--- config.mk ---
export PLATFORM = asap7
export DESIGN_NAME = bist_jtag_dr
export DESIGN_NICKNAME = d
export VERILOG_FILES = /design/src/rtl/bist_pkg.sv /design/src/rtl/bist_run_seq.sv /design/src/rtl/bist_jtag_dr.sv
export SDC_FILE = /design/constraint.sdc
export NUM_CORES = 1
export LEC_CHECK = 0
export BUFFER_PORTS_ARGS = -buffer_cell BUFx2_ASAP7_75t_R
export CAP_MARGIN = 25
export CORE_AREA = 1 1 11.9 12.1
export CORNER = BC
export DETAILED_ROUTE_END_ITERATION = 8
export DIE_AREA = 0 0 12.9 13.1
export PLACE_DENSITY = 0.63
export SKIP_CTS_REPAIR_TIMING = 1
export SLEW_MARGIN = 20
export SYNTH_ARGS = -nofsm -noshare
export SYNTH_HDL_FRONTEND = slang
export SYNTH_SLANG_ARGS = --single-unit
--- constraint.sdc ---
# times in ps, capacitances in fF
create_clock -name clk -period 205 [get_ports clk]
set_clock_uncertainty 15 [all_clocks]
set_input_delay 61.5 -clock clk [delete_from_list [all_inputs] [get_ports clk]]
set_output_delay 61.5 -clock clk [all_outputs]
set_load 2 [all_outputs]
--- src/rtl/bist_pkg.sv ---
// -----------------------------------------------------------------------------
// bist_pkg
//   Shared definitions for the BIST JTAG data register and its run sequencer.
//   - DR_W       : width of the JTAG shift register and the shadow register.
//   - IDLE_CODE  : To_BIST_reg value meaning "no error written".
//   - MODE_HI/LO : bit range of the mode field inside the command word.
//   - CNT_W      : width of the sequencer phase counter.
//   - run_state_t: sequencer state encoding.
// -----------------------------------------------------------------------------
package bist_pkg;

  localparam int DR_W    = 16;
  localparam int MODE_HI = 15;
  localparam int MODE_LO = 12;
  localparam int MODE_W  = MODE_HI - MODE_LO + 1;
  localparam int CNT_W   = 12;

  localparam logic [DR_W-1:0] IDLE_CODE = 16'hF000;

  typedef enum logic [1:0] {
    ST_IDLE  = 2'd0,
    ST_RESET = 2'd1,
    ST_RUN   = 2'd2,
    ST_DONE  = 2'd3
  } run_state_t;

  // Mode field of a command word; zero means "stop / do not run".
  function automatic logic [MODE_W-1:0] mode_of(input logic [DR_W-1:0] word);
    return word[MODE_HI:MODE_LO];
  endfunction

endpackage

--- src/rtl/bist_run_seq.sv ---
// -----------------------------------------------------------------------------
// bist_run_seq
//   Run sequencer for the BIST block: IDLE -> RESET -> RUN -> DONE.
//   RESET holds the BIST block in reset (with its clock enabled so the
//   synchronous reset takes effect) for RES_CYCLES cycles; RUN lets it work
//   for at most RUN_CYCLES cycles, ending early when an error code appears.
//
//   Ports:
//     clk, res      : clock, synchronous active-high reset
//     start         : single-cycle request to (re)start a run
//     abort         : single-cycle request to stop and return to IDLE
//     result        : BIST block result word (its To_BIST_reg)
//     state, cnt    : current state and phase counter (debug visibility)
//     bist_clk_en   : clock enable for the BIST block
//     bist_res      : reset for the BIST block
//     busy          : RESET or RUN in progress
//     done          : last run finished, sticky until start/abort/reset
//     pass          : valid with done; 1 = full run with no error code
//
//   start and abort are mutually exclusive strobes from the top level; start
//   wins if both were ever raised together.
// -----------------------------------------------------------------------------
module bist_run_seq
  import bist_pkg::*;
#(
  parameter int RES_CYCLES = 4,
  parameter int RUN_CYCLES = 512
) (
  input  logic             clk,
  input  logic             res,
  input  logic             start,
  input  logic             abort,
  input  logic [DR_W-1:0]  result,
  output run_state_t       state,
  output logic [CNT_W-1:0] cnt,
  output logic             bist_clk_en,
  output logic             bist_res,
  output logic             busy,
  output logic             done,
  output logic             pass
);

  localparam logic [CNT_W-1:0] RES_LAST = CNT_W'(RES_CYCLES - 1);
  localparam logic [CNT_W-1:0] RUN_LAST = CNT_W'(RUN_CYCLES - 1);

  // Registered copy of (state == ST_RESET); bist_res additionally follows
  // the system reset combinationally so the BIST block is reset with us.
  logic in_reset;

  assign bist_res = res | in_reset;

  always_ff @(posedge clk) begin
    if (res) begin
      state       <= ST_IDLE;
      cnt         <= '0;
      in_reset    <= 1'b0;
      bist_clk_en <= 1'b0;
      busy        <= 1'b0;
      done        <= 1'b0;
      pass        <= 1'b0;
    end else if (start) begin
      // Restart from any state, including a run already in progress.
      state       <= ST_RESET;
      cnt         <= '0;
      in_reset    <= 1'b1;
      bist_clk_en <= 1'b1;
      busy        <= 1'b1;
      done        <= 1'b0;
      pass        <= 1'b0;
    end else if (abort) begin
      state       <= ST_IDLE;
      cnt         <= '0;
      in_reset    <= 1'b0;
      bist_clk_en <= 1'b0;
      busy        <= 1'b0;
      done        <= 1'b0;
    end else begin
      case (state)
        ST_RESET: begin
          if (cnt == RES_LAST) begin
            state    <= ST_RUN;
            cnt      <= '0;
            in_reset <= 1'b0;
          end else begin
            cnt <= cnt + CNT_W'(1);
          end
        end
        ST_RUN: begin
          cnt <= cnt + CNT_W'(1);
          // An error code ends the run even on its last cycle.
          if (result != IDLE_CODE) begin
            state       <= ST_DONE;
            bist_clk_en <= 1'b0;
            busy        <= 1'b0;
            done        <= 1'b1;
            pass        <= 1'b0;
          end else if (cnt == RUN_LAST) begin
            state       <= ST_DONE;
            bist_clk_en <= 1'b0;
            busy        <= 1'b0;
            done        <= 1'b1;
            pass        <= 1'b1;
          end
        end
        default: begin
          // IDLE and DONE hold until a start, abort or reset.
        end
      endcase
    end
  end

endmodule

--- src/rtl/bist_jtag_dr.sv ---
// -----------------------------------------------------------------------------
// bist_jtag_dr
//   JTAG test-data register in front of the BIST block. A DR_W-bit shift
//   register is loaded from the TAP (LSB first) or from the BIST result, and
//   an Update-DR copies it into the shadow register that drives the BIST
//   block's From_BIST_reg and starts (mode != 0) or aborts (mode == 0) a run.
//
//   Ports:
//     clk, res        : clock, synchronous active-high reset
//     tdi, tdo        : serial data from / to the TAP (tdo = sr[0])
//     sel_bist        : BIST instruction selected; qualifies all DR strobes
//     capture_dr      : Capture-DR strobe, sr <= to_bist_reg
//     shift_dr        : Shift-DR enable, one bit per cycle
//     update_dr       : Update-DR strobe, from_bist_reg <= sr
//     to_bist_reg     : BIST block result word
//     from_bist_reg   : shadow command word to the BIST block
//     bist_clk_en     : BIST block clock enable
//     bist_res        : BIST block reset
//     busy, done, pass: run status
//     dbg_state       : sequencer state (IDLE=0, RESET=1, RUN=2, DONE=3)
//     dbg_cnt         : sequencer phase counter
//
//   Strobe protocol: the TAP strobes carry no handshake. Each is sampled on
//   the rising clk edge while sel_bist = 1 and acts in that edge; when
//   several coincide, capture beats shift and shift beats update.
// -----------------------------------------------------------------------------
module bist_jtag_dr
  import bist_pkg::*;
#(
  parameter int RES_CYCLES = 4,
  parameter int RUN_CYCLES = 512
) (
  input  logic             clk,
  input  logic             res,
  input  logic             tdi,
  output logic             tdo,
  input  logic             sel_bist,
  input  logic             capture_dr,
  input  logic             shift_dr,
  input  logic             update_dr,
  input  logic [DR_W-1:0]  to_bist_reg,
  output logic [DR_W-1:0]  from_bist_reg,
  output logic             bist_clk_en,
  output logic             bist_res,
  output logic             busy,
  output logic             done,
  output logic             pass,
  output logic [1:0]       dbg_state,
  output logic [CNT_W-1:0] dbg_cnt
);

  logic [DR_W-1:0] sr;
  logic            do_capture;
  logic            do_shift;
  logic            do_update;
  logic            start;
  logic            abort;
  run_state_t      state;

  // Priority-resolved strobes.
  assign do_capture = sel_bist & capture_dr;
  assign do_shift   = sel_bist & shift_dr & ~capture_dr;
  assign do_update  = sel_bist & update_dr & ~capture_dr & ~shift_dr;

  // The mode is taken from sr, i.e. the value being copied into the shadow.
  assign start = do_update & (mode_of(sr) != '0);
  assign abort = do_update & (mode_of(sr) == '0);

  assign tdo       = sr[0];
  assign dbg_state = state;

  always_ff @(posedge clk) begin
    if (res) begin
      sr            <= '0;
      from_bist_reg <= '0;
    end else begin
      if (do_capture) begin
        sr <= to_bist_reg;
      end else if (do_shift) begin
        sr <= {tdi, sr[DR_W-1:1]};
      end
      // The shadow only moves on update, so shifting during a run never
      // disturbs the BIST block.
      if (do_update) begin
        from_bist_reg <= sr;
      end
    end
  end

  bist_run_seq #(
    .RES_CYCLES (RES_CYCLES),
    .RUN_CYCLES (RUN_CYCLES)
  ) u_run_seq (
    .clk         (clk),
    .res         (res),
    .start       (start),
    .abort       (abort),
    .result      (to_bist_reg),
    .state       (state),
    .cnt         (dbg_cnt),
    .bist_clk_en (bist_clk_en),
    .bist_res    (bist_res),
    .busy        (busy),
    .done        (done),
    .pass        (pass)
  );

endmodule

==> results of run 1 <==
-- power by group through the flow --
| stage | combinational [mW] | clock (mW) | sequential [mW] |
|---|---|---|---|
| floorplan | 0.0776 | 0 | 0.412 |
| global route | 0.116 | 0.257 | 0.399 |
| detailed placement | 0.109 | 0 | 0.413 |
| global placement | 0.108 | 0 | 0.413 |
| finish | 0.110 | 0.242 | 0.398 |
| CTS | 0.109 | 0.247 | 0.399 |
-- layout make-up --
| class | instances | area, um^2 |
|---|---|---|
| inverters | 57 | 2.55 |
| clock buffers | 7 | 0.977 |
| flip-flops and latches | 50 | 14.6 |
| multi-input cells | 157 | 16.7 |
| well taps | 80 | 2.33 |
| repair buffers | 94 | 7.90 |
| fillers | 606 | 72.1 |
-- final timing paths --
kind / end / cells past startpoint
max: u_run_seq.cnt[11] / 6
min: u_run_seq.pass / 2
min reg2reg: u_run_seq.done / 1
max reg2reg: u_run_seq.cnt[11] / 6
-- layout by cell type, fill, tap and decap left out --
master | netlist | routed
AO32x1 | 1 | 1
OA211x2 | 33 | 33
BUFx2 | 12 | 54
AOI21x1 | 2 | 2
OR3x1 | 5 | 5
DFFHQNx1 | 50 | 48
OR3x2 | 3 | 3
INVx1 | 57 | 54
AOI22x1 | 14 | 14
NOR2x1 | 5 | 4
AOI211x1 | 1 | 1
NOR2x2 | 0 | 1
AO21x1 | 4 | 4
AND3x2 | 1 | 1
OA21x2 | 2 | 2
NAND3x1 | 1 | 1
BUFx12 | 0 | 2
NAND2x1 | 42 | 42
OR2x2 | 3 | 3
BUFx4 | 0 | 5
OR5x1 | 2 | 2
OR4x1 | 5 | 5
OR2x4 | 1 | 1
XNOR2x2 | 4 | 4
OAI21x1 | 5 | 5
BUFx6f | 0 | 8
AND5x1 | 1 | 1
AND3x1 | 13 | 13
XNOR2x1 | 1 | 1
AO22x1 | 2 | 2
INVx2 | 0 | 2
DFFHQNx2 | 0 | 2
AND4x1 | 2 | 2
AND2x2 | 4 | 4
BUFx3 | 3 | 32
INVx3 | 0 | 1
-- layer usage --
metal	vias to the layer above	track usage, %	share of wire (%)
M7	-	0	0
M2	1364	12.3	42
M1	1095	-	-
M3	137	9.02	42
M6	0	0	0
M5	0	1.84	3.9
M4	26	2.89	11
-- metrics by stage --
stage                     hold slack [ps]  util [%]  std cells  TNS (ps)  cell area [um^2]
after floorplan                      20.1         -        279     -1.09              35.1
after global placement               21.6      36.9        430     -25.3              43.3
after detailed placement             21.6      36.9        430     -30.5              43.3
after CTS                            9.13      37.8        437     -17.8              44.3
after global routing                 9.37      38.5        445    -0.575              45.1
final                                10.3      38.5        445         0              45.1
-- logic make-up after synthesis --
logic type / synth area share [%]
buffers and inverters: 10.4
DFF: 41.8
and+or+nand+nor: 23.1
AOI/OAI and AO/OA: 22.4
xor gates and xnor gates: 2.34
-- worst max-delay path: cells and delay by family, from the launching register on --
| family | cells | cell delay [ps] |
|---|---|---|
| buffers and inverters | 1 | 15 |
| XOR/XNOR | 1 | 25 |
| AO/OA/AOI/OAI | 1 | 10 |
| AND/OR/NAND/NOR | 3 | 86 |
| flip-flops | 1 | 41 |
==> flow_summary.yaml, run 1 <==
grt:
  grt_use_total_pct: 5.25
  grt_pass1_wl_mm: 1.14
  overflow: 0
  grt_pass1_vias: 2484
  grt_max_degree: 19
timing:
  fin_crit_sh_pct: 98.2
  slew_violations: 0
  timing.final.ws_setup_ps: 3.79
  fin_crit_ps: 201
  hold_viol_final: 0
  slew_headroom_pct: 85.3
  fmax_mhz: 4970
  setup_viol: 0
  worstMarginPinSlew_ps: 47.2
power:
  comb_power_share_pct: 14.7
  power.density_nw_per_um2: 16600
  p_sw_mw: 0.186
  power.internal_mw: 0.565
  p_leak_nw: 30.7
  vdd.ir_drop.worst_uv: 4640
  power_mw: 0.751
  clkPwrFrac_pct: 32.2
  netSwitchingFraction_pct: 24.8
  pwr-share-seq_pct: 53.1
placement:
  dpl.hpwl_um: 560
  gp_congestion: 0.542
  portBuffers: 58
  pre_cts_ws_ps: -10.5
synthesis:
  yosysMostFrequentCell: "INVx1"
  synthesis.nets: 302
  ys_ff_latch: 50
  synth_flop_cell: "DFFHQNx1"
  yosysWarningCount: 1
  synth_area_leader_cell: "DFFHQNx1"
  synth-async-reset-ratio_pct: 0
  synth_common_cells: "INVx1 (57), DFFHQNx1 (50), NAND2x1 (42)"
  seq_area_frac_synth_pct: 41.8
  synthCells: 279
  syn_area_um2: 34.9
  synthTopCellsByArea: "DFFHQNx1 (42%), OA211x2 (11%), NAND2x1 (11%), INVx1 (7.1%), AOI22x1 (5.9%)"
  syn_area_per_cell_um2: 0.125
  synth_top_area_share_pct: 41.8
  ys_types: 29
routing:
  ant_nets: 0
  via_count: 2622
  wl_m3_um: 302
  wirelength_um: 715
  dr.pass1.iters: 4
  route.m4.wl_um: 81
  wire_per_inst_um: 1.61
  drt_iter0_drc: 51
  drc: 0
  wl_m2_um: 302
  viasPerCell: 5.89
finish:
  finalNetCount: 388
  area_growth_pct: 29.3
  diodes: 0
  drive_gt1_share_pct: 43.3
worst_setup_path:
  crit_arrival_ps: 222
  crit_start: "u_run_seq.state[0]"
  r2r_start: "u_run_seq.state[0]"
  ff2ff_setup_slack_ps: 4
  crit_path_frequent_cell: "OR3x2"
  crit_chain: "BUFx3 -> XNOR2x2 -> OR3x2 -> OR3x2 -> OAI21x1 -> AND3x2"
  critical_path_class: "reg -> reg"
  crit_path_max_fanout: 7
  cp_slowest_cell: "DFFHQNx1"
  start_kind: "register"
  setup.worst_path.end_class: "register"
  required_ps: 226
  crit_path_max_incr_delay_ps: 41
cts:
  clk_latency_ps: 43
  cts_buffers: 5
  h-tree-depth: 2
  cts_tree: "done"
  cts.path.max_buffers: 2
  cts_num_sinks: 50
  clkSlewWorstSetupHoldPaths_ps: 21
  root_buffer: "BUFx4"
floorplan:
  dieArea_um2: 169
  start_util_pct: 29.8
  rows: 40
  dieWidth_um: 12.9
  coreArea_um2: 117
  ios: 59
  die_height_um: 13.1
hold_path:
  hold_start: "res"
  hold_class: "in -> reg"
run_status:
  status: "completed"
job:
  cap_violations: 0
No activity file was read; power rests on OpenSTA's default activity.
==> inputs of run 2 (changes only) <==
--- a/config.mk
+++ b/config.mk
@@ -11,7 +11,7 @@
 export CORNER = BC
 export DETAILED_ROUTE_END_ITERATION = 8
 export DIE_AREA = 0 0 12.9 13.1
-export PLACE_DENSITY = 0.63
+export PLACE_DENSITY = 0.61
 export SKIP_CTS_REPAIR_TIMING = 1
 export SLEW_MARGIN = 20
 export SYNTH_ARGS = -nofsm -noshare
==> constraint.sdc (replaced) <==
# times in ps, capacitances in fF
create_clock -name clk -period 200 [get_ports clk]
set_clock_uncertainty 15 [all_clocks]
set_input_delay 60 -clock clk [delete_from_list [all_inputs] [get_ports clk]]
set_output_delay 60 -clock clk [all_outputs]
set_load 2 [all_outputs]
==> flow_summary.yaml, run 2 (same netlist as run 1, synthesis figures left out) <==
hold_path:
  hold_end: "u_run_seq.pass"
  hold_start: "res"
  hold_class: "in -> reg"
  min_path_cells: 3
power:
  vdd.ir_drop.worst_uv: 6260
  p_sw_mw: 0.203
  p_leak_nw: 31.8
  netSwitchingFraction_pct: 26.8
  power.density_nw_per_um2: 16500
  pwr-share-seq_pct: 53.9
  comb_power_share_pct: 15.2
  clkPwrFrac_pct: 30.8
  power.internal_mw: 0.555
worst_setup_path:
  ff2ff_setup_slack_ps: 5
  crit_path_max_fanout: 3
  setup.worst_path.end_class: "output pin"
  critical_path_class: "reg -> out"
  crit_arrival_ps: 124
  r2r-end: "u_run_seq.cnt[11]"
  reg2regPathDepth: 6
  r2r_start: "u_run_seq.state[0]"
  start_kind: "register"
  required_ps: 125
cts:
  cts_num_sinks: 50
  root_buffer: "BUFx4"
  cts_tree: "done"
  cts_buffers: 5
  h-tree-depth: 2
  clk_latency_ps: 44
  clkSlewWorstSetupHoldPaths_ps: 22
  cts.path.max_buffers: 2
timing:
  worstMarginPinSlew_ps: 50.2
  slew_violations: 0
  fin_crit_ps: 199
  hold_viol_final: 0
  rsz0062_at_grt: "true"
  slew_headroom_pct: 84.3
  hold-worst-slack_ps: 18.4
  setup_viol: 0
  fmax_mhz: 5030
  fin_crit_sh_pct: 99.5
floorplan:
  ios: 59
  dieWidth_um: 12.9
  die_height_um: 13.1
  dieArea_um2: 169
  rows: 40
  start_util_pct: 29.8
  coreArea_um2: 117
finish:
  finalNetCount: 395
  drive_gt1_share_pct: 45.8
  diodes: 0
  layout_common_cells: "BUFx2 (53), INVx1 (51), DFFHQNx1 (46)"
  post-route-cell-area_um2: 45.9
  area_growth_pct: 31.6
  mostFrequentLayoutCell: "BUFx2"
grt:
  grt_max_degree: 35
  overflow: 0
  grt_use_total_pct: 5.17
  grt_pass1_wl_mm: 1.13
  grt_pass1_vias: 2514
run_status:
  status: "completed"
routing:
  route.m4.wl_um: 72
  ant_nets: 0
  wirelength_um: 717
  wl_m3_um: 312
  wire_per_inst_um: 1.58
  drc: 0
  dr.pass1.iters: 2
  viasPerCell: 5.78
  drt_iter0_drc: 56
  via_count: 2617
  wl_m2_um: 307
placement:
  portBuffers: 58
  dpl.hpwl_um: 550
  gp_congestion: 0.530
  dpl_cell_area_um2: 43.6
job:
  cap_violations: 0
run 2: worst max-delay path, stage by stage (launching register included):
cell and delay (ps):
DFFHQNx1 42, BUFx3 19, INVx3 7, BUFx6f 12
run 2: stage by stage:
step	setup WS (ps)	util (%)	std cells	TNS, ps	power [mW]
4_1_cts	-10.8	37.9	441	-45.2	0.760
6_report	1.00	39.2	453	0	0.757
5_1_grt	-2.44	39.2	453	-3.26	0.779
2_1_floorplan	-6.09	-	279	-6.09	0.502
3_5_place_dp	-14.6	37.2	433	-66.6	0.537
3_3_place_gp	-13.9	37.2	433	-59.6	0.536
run 2: final cells by class:
class | count | area (um^2)
fillers | 603 | 71.3
multi-input cells | 157 | 16.7
flip-flops and latches | 50 | 14.6
repair buffers | 101 | 8.65
inverters | 57 | 2.61
well taps | 80 | 2.33
clock buffers | 6 | 0.744
clock inverters | 2 | 0.190
run 2: worst max-delay path by stage:
stage	cells after the start	endpoint	slack (ps)	from
final	3	dbg_state[1]	1	u_run_seq.state[1]
after global routing	3	dbg_state[1]	-2	u_run_seq.state[1]
after global placement	6	u_run_seq.bist_clk_en	-14	to_bist_reg[0]
after CTS	3	dbg_state[1]	-11	u_run_seq.state[1]
after floorplan	5	u_run_seq.cnt[11]	-6	u_run_seq.cnt[0]
after detailed placement	6	u_run_seq.bist_clk_en	-15	to_bist_reg[0]
run 2: metal layers:
layer / vias up / GRT usage [%] / share of wire [%]
M3: 128 / 9.55 / 44
M6: 0 / 0 / 0
M5: 0 / 1.59 / 3.3
M1: 1110 / - / -
M4: 30 / 2.49 / 10
M7: - / 0 / 0
M2: 1349 / 11.8 / 43
run 2: power groups by stage:
stage	combinational, mW	clock [mW]	sequential (mW)
final	0.115	0.234	0.408
after detailed placement	0.113	0	0.424
after global placement	0.113	0	0.424
after global routing	0.121	0.248	0.410
after floorplan	0.0800	0	0.422
after CTS	0.113	0.238	0.409
==> inputs of run 3 (changes only) <==
--- a/config.mk
+++ b/config.mk
@@ -5,13 +5,14 @@
 export SDC_FILE = /design/constraint.sdc
 export NUM_CORES = 1
 export LEC_CHECK = 0
+export ABC_AREA = 1
 export BUFFER_PORTS_ARGS = -buffer_cell BUFx2_ASAP7_75t_R
 export CAP_MARGIN = 25
-export CORE_AREA = 1 1 11.9 12.1
+export CORE_AREA = 1 1 12.9 13.1
 export CORNER = BC
 export DETAILED_ROUTE_END_ITERATION = 8
-export DIE_AREA = 0 0 12.9 13.1
-export PLACE_DENSITY = 0.61
+export DIE_AREA = 0 0 13.9 14.1
+export PLACE_DENSITY = 0.6
 export SKIP_CTS_REPAIR_TIMING = 1
 export SLEW_MARGIN = 20
 export SYNTH_ARGS = -nofsm -noshare
==> flow_summary.yaml, run 3 <==
grt:
  busiest_layer: "M2"
  grt_pass1_vias: 2833
  grt_max_degree: 35
  grt_use_total_pct: 5.12
  grt_util_m2_pct: 12.0
  overflow: 0
  m3_usage_pct: 9.98
  grt_pass1_wl_mm: 1.32
  m4_usage_pct: 1.88
placement:
  portBuffers: 58
  dpl.hpwl_um: 650
  gp_congestion: 0.531
  dpl_cell_area_um2: 48.5
  pre_cts_ws_ps: 0.809
timing:
  setup_viol: 2
  slew_headroom_pct: 78.9
  worstMarginPinSlew_ps: 67.4
  hold_viol_final: 0
  rsz0062_at_grt: "true"
  slew_violations: 0
  fin_crit_ps: 202
  fin_crit_sh_pct: 101
  timing.final.ws_setup_ps: -1.68
  fmax_mhz: 4960
finish:
  drive_gt1_share_pct: 33.5
  diodes: 0
  mostFrequentLayoutCell: "INVx1"
  area_growth_pct: 24.5
  layout_common_cells: "INVx1 (57), BUFx2 (53), DFFHQNx1 (47)"
  fill_cells: 700
  post-route-cell-area_um2: 51.4
  finalNetCount: 455
cts:
  cts_num_sinks: 50
  cts_tree: "done"
  cts_buffers: 5
  root_buffer: "BUFx4"
  clkSlewWorstSetupHoldPaths_ps: 23
  h-tree-depth: 2
  cts.path.max_buffers: 2
  clk_latency_ps: 44
floorplan:
  dieArea_um2: 196
  coreArea_um2: 140
  dieWidth_um: 13.9
  start_util_pct: 29.4
  die_height_um: 14.1
  rows: 44
  ios: 59
worst_setup_path:
  endpoint: "dbg_cnt[8]"
  crit_start: "u_run_seq.cnt[8]"
  r2r_start: "u_run_seq.cnt[5]"
  setup.worst_path.end_class: "output pin"
  reg2regPathDepth: 7
  ff2ff_setup_slack_ps: 12
  crit_path_max_fanout: 5
  crit_arrival_ps: 127
  start_kind: "register"
  r2r-end: "u_run_seq.bist_clk_en"
  required_ps: 125
  critical_path_class: "reg -> out"
power:
  p_leak_nw: 32.4
  vdd.ir_drop.worst_uv: 5480
  power_mw: 0.753
  power.density_nw_per_um2: 14600
routing:
  drc: 0
  wirelength_um: 819
  ant_nets: 0
  dr.pass1.iters: 3
  drt_iter0_drc: 63
  via_count: 3018
  viasPerCell: 5.79
  wire_per_inst_um: 1.57
synthesis:
  ys_ff_latch: 50
  syn_area_um2: 41.3
  seq_area_frac_synth_pct: 35.3
  ys_types: 28
  synthCells: 347
  yosysWarningCount: 1
  synthesis.nets: 370
  synth_top_area_share_pct: 35.3
  synth_area_leader_cell: "DFFHQNx1"
  yosysMostFrequentCell: "INVx1"
  synth_flop_cell: "DFFHQNx1"
  syn_area_per_cell_um2: 0.119
  synthTopCellsByArea: "DFFHQNx1 (35%), AOI21x1 (11%), AO21x1 (8.0%), NOR2x1 (7.2%), INVx1 (6.7%)"
  synth-async-reset-ratio_pct: 0
  synth_common_cells: "INVx1 (63), DFFHQNx1 (50), AOI21x1 (40)"
job:
  cap_violations: 0
hold_path:
  hold_class: "reg -> reg"
run_status:
  status: "finished, violations left"
  violations: "setup timing"
[run 3: cells by family (layout without fill, tap and decap cells)]
family | Yosys count | after routing | share of synthesized area (%)
AOI/OAI and AO/OA | 110 | 110 | 28.8
xor gates and xnor gates | 1 | 1 | 0.388
DFF | 50 | 50 | 35.3
buffers and inverters | 85 | 171 | 10.9
and+or+nand+nor | 101 | 101 | 24.6
[run 3: final cells by class]
| class | count | area, um^2 | area share (%) |
|---|---|---|---|
| well taps | 88 | 2.57 | 4.99 |
| multi-input cells | 212 | 22.2 | 43.2 |
| flip-flops and latches | 50 | 14.6 | 28.4 |
| repair buffers | 94 | 7.80 | 15.2 |
| clock buffers | 6 | 0.744 | 1.45 |
| inverters | 69 | 3.27 | 6.35 |
| clock inverters | 2 | 0.190 | 0.369 |
[run 3: per-stage QoR]
| step | util (%) | std cells | TNS, ps | hold WS, ps |
|---|---|---|---|---|
| 2_1_floorplan | - | 347 | 0 | 20.9 |
| 3_3_place_gp | 34.5 | 495 | 0 | 22.3 |
| 3_5_place_dp | 34.5 | 495 | 0 | 22.4 |
| 4_1_cts | 35.2 | 503 | -66.3 | 21.4 |
| 5_1_grt | 36.6 | 521 | -12.3 | 21.1 |
| 6_report | 36.6 | 521 | -2.12 | 20.9 |
[run 3: metal layers]
| layer | part of all wire (%) | routed length, um |
|---|---|---|
| M2 | 42 | 342 |
| M3 | 48 | 390 |
| M4 | 8.1 | 66 |
| M5 | 2.4 | 20 |
| M6 | 0 | 0 |
| M7 | 0 | 0 |
[run 3: worst min path at each step]
stage / from / cells after the start / end / slack, ps
3_5_place_dp: sr[1] / 1 / from_bist_reg[1] / 22
6_report: sr[5] / 1 / from_bist_reg[5] / 21
3_3_place_gp: sr[3] / 1 / from_bist_reg[3] / 22
2_1_floorplan: sr[1] / 1 / from_bist_reg[1] / 21
5_1_grt: res / 3 / u_run_seq.in_reset / 21
4_1_cts: res / 3 / u_run_seq.in_reset / 21
[run 3: power breakdown]
group | total [mW] | switching (mW) | internal (mW)
clock network | 0.235 | 0.133 | 0.102
registers | 0.407 | 0.0138 | 0.393
logic | 0.111 | 0.0613 | 0.0498
total | 0.753 | 0.208 | 0.544
[run 3: critical path, stage by stage (launching register included)]
cell      delay [ps]
DFFHQNx2          54
INVx3             14
BUFx6f            14
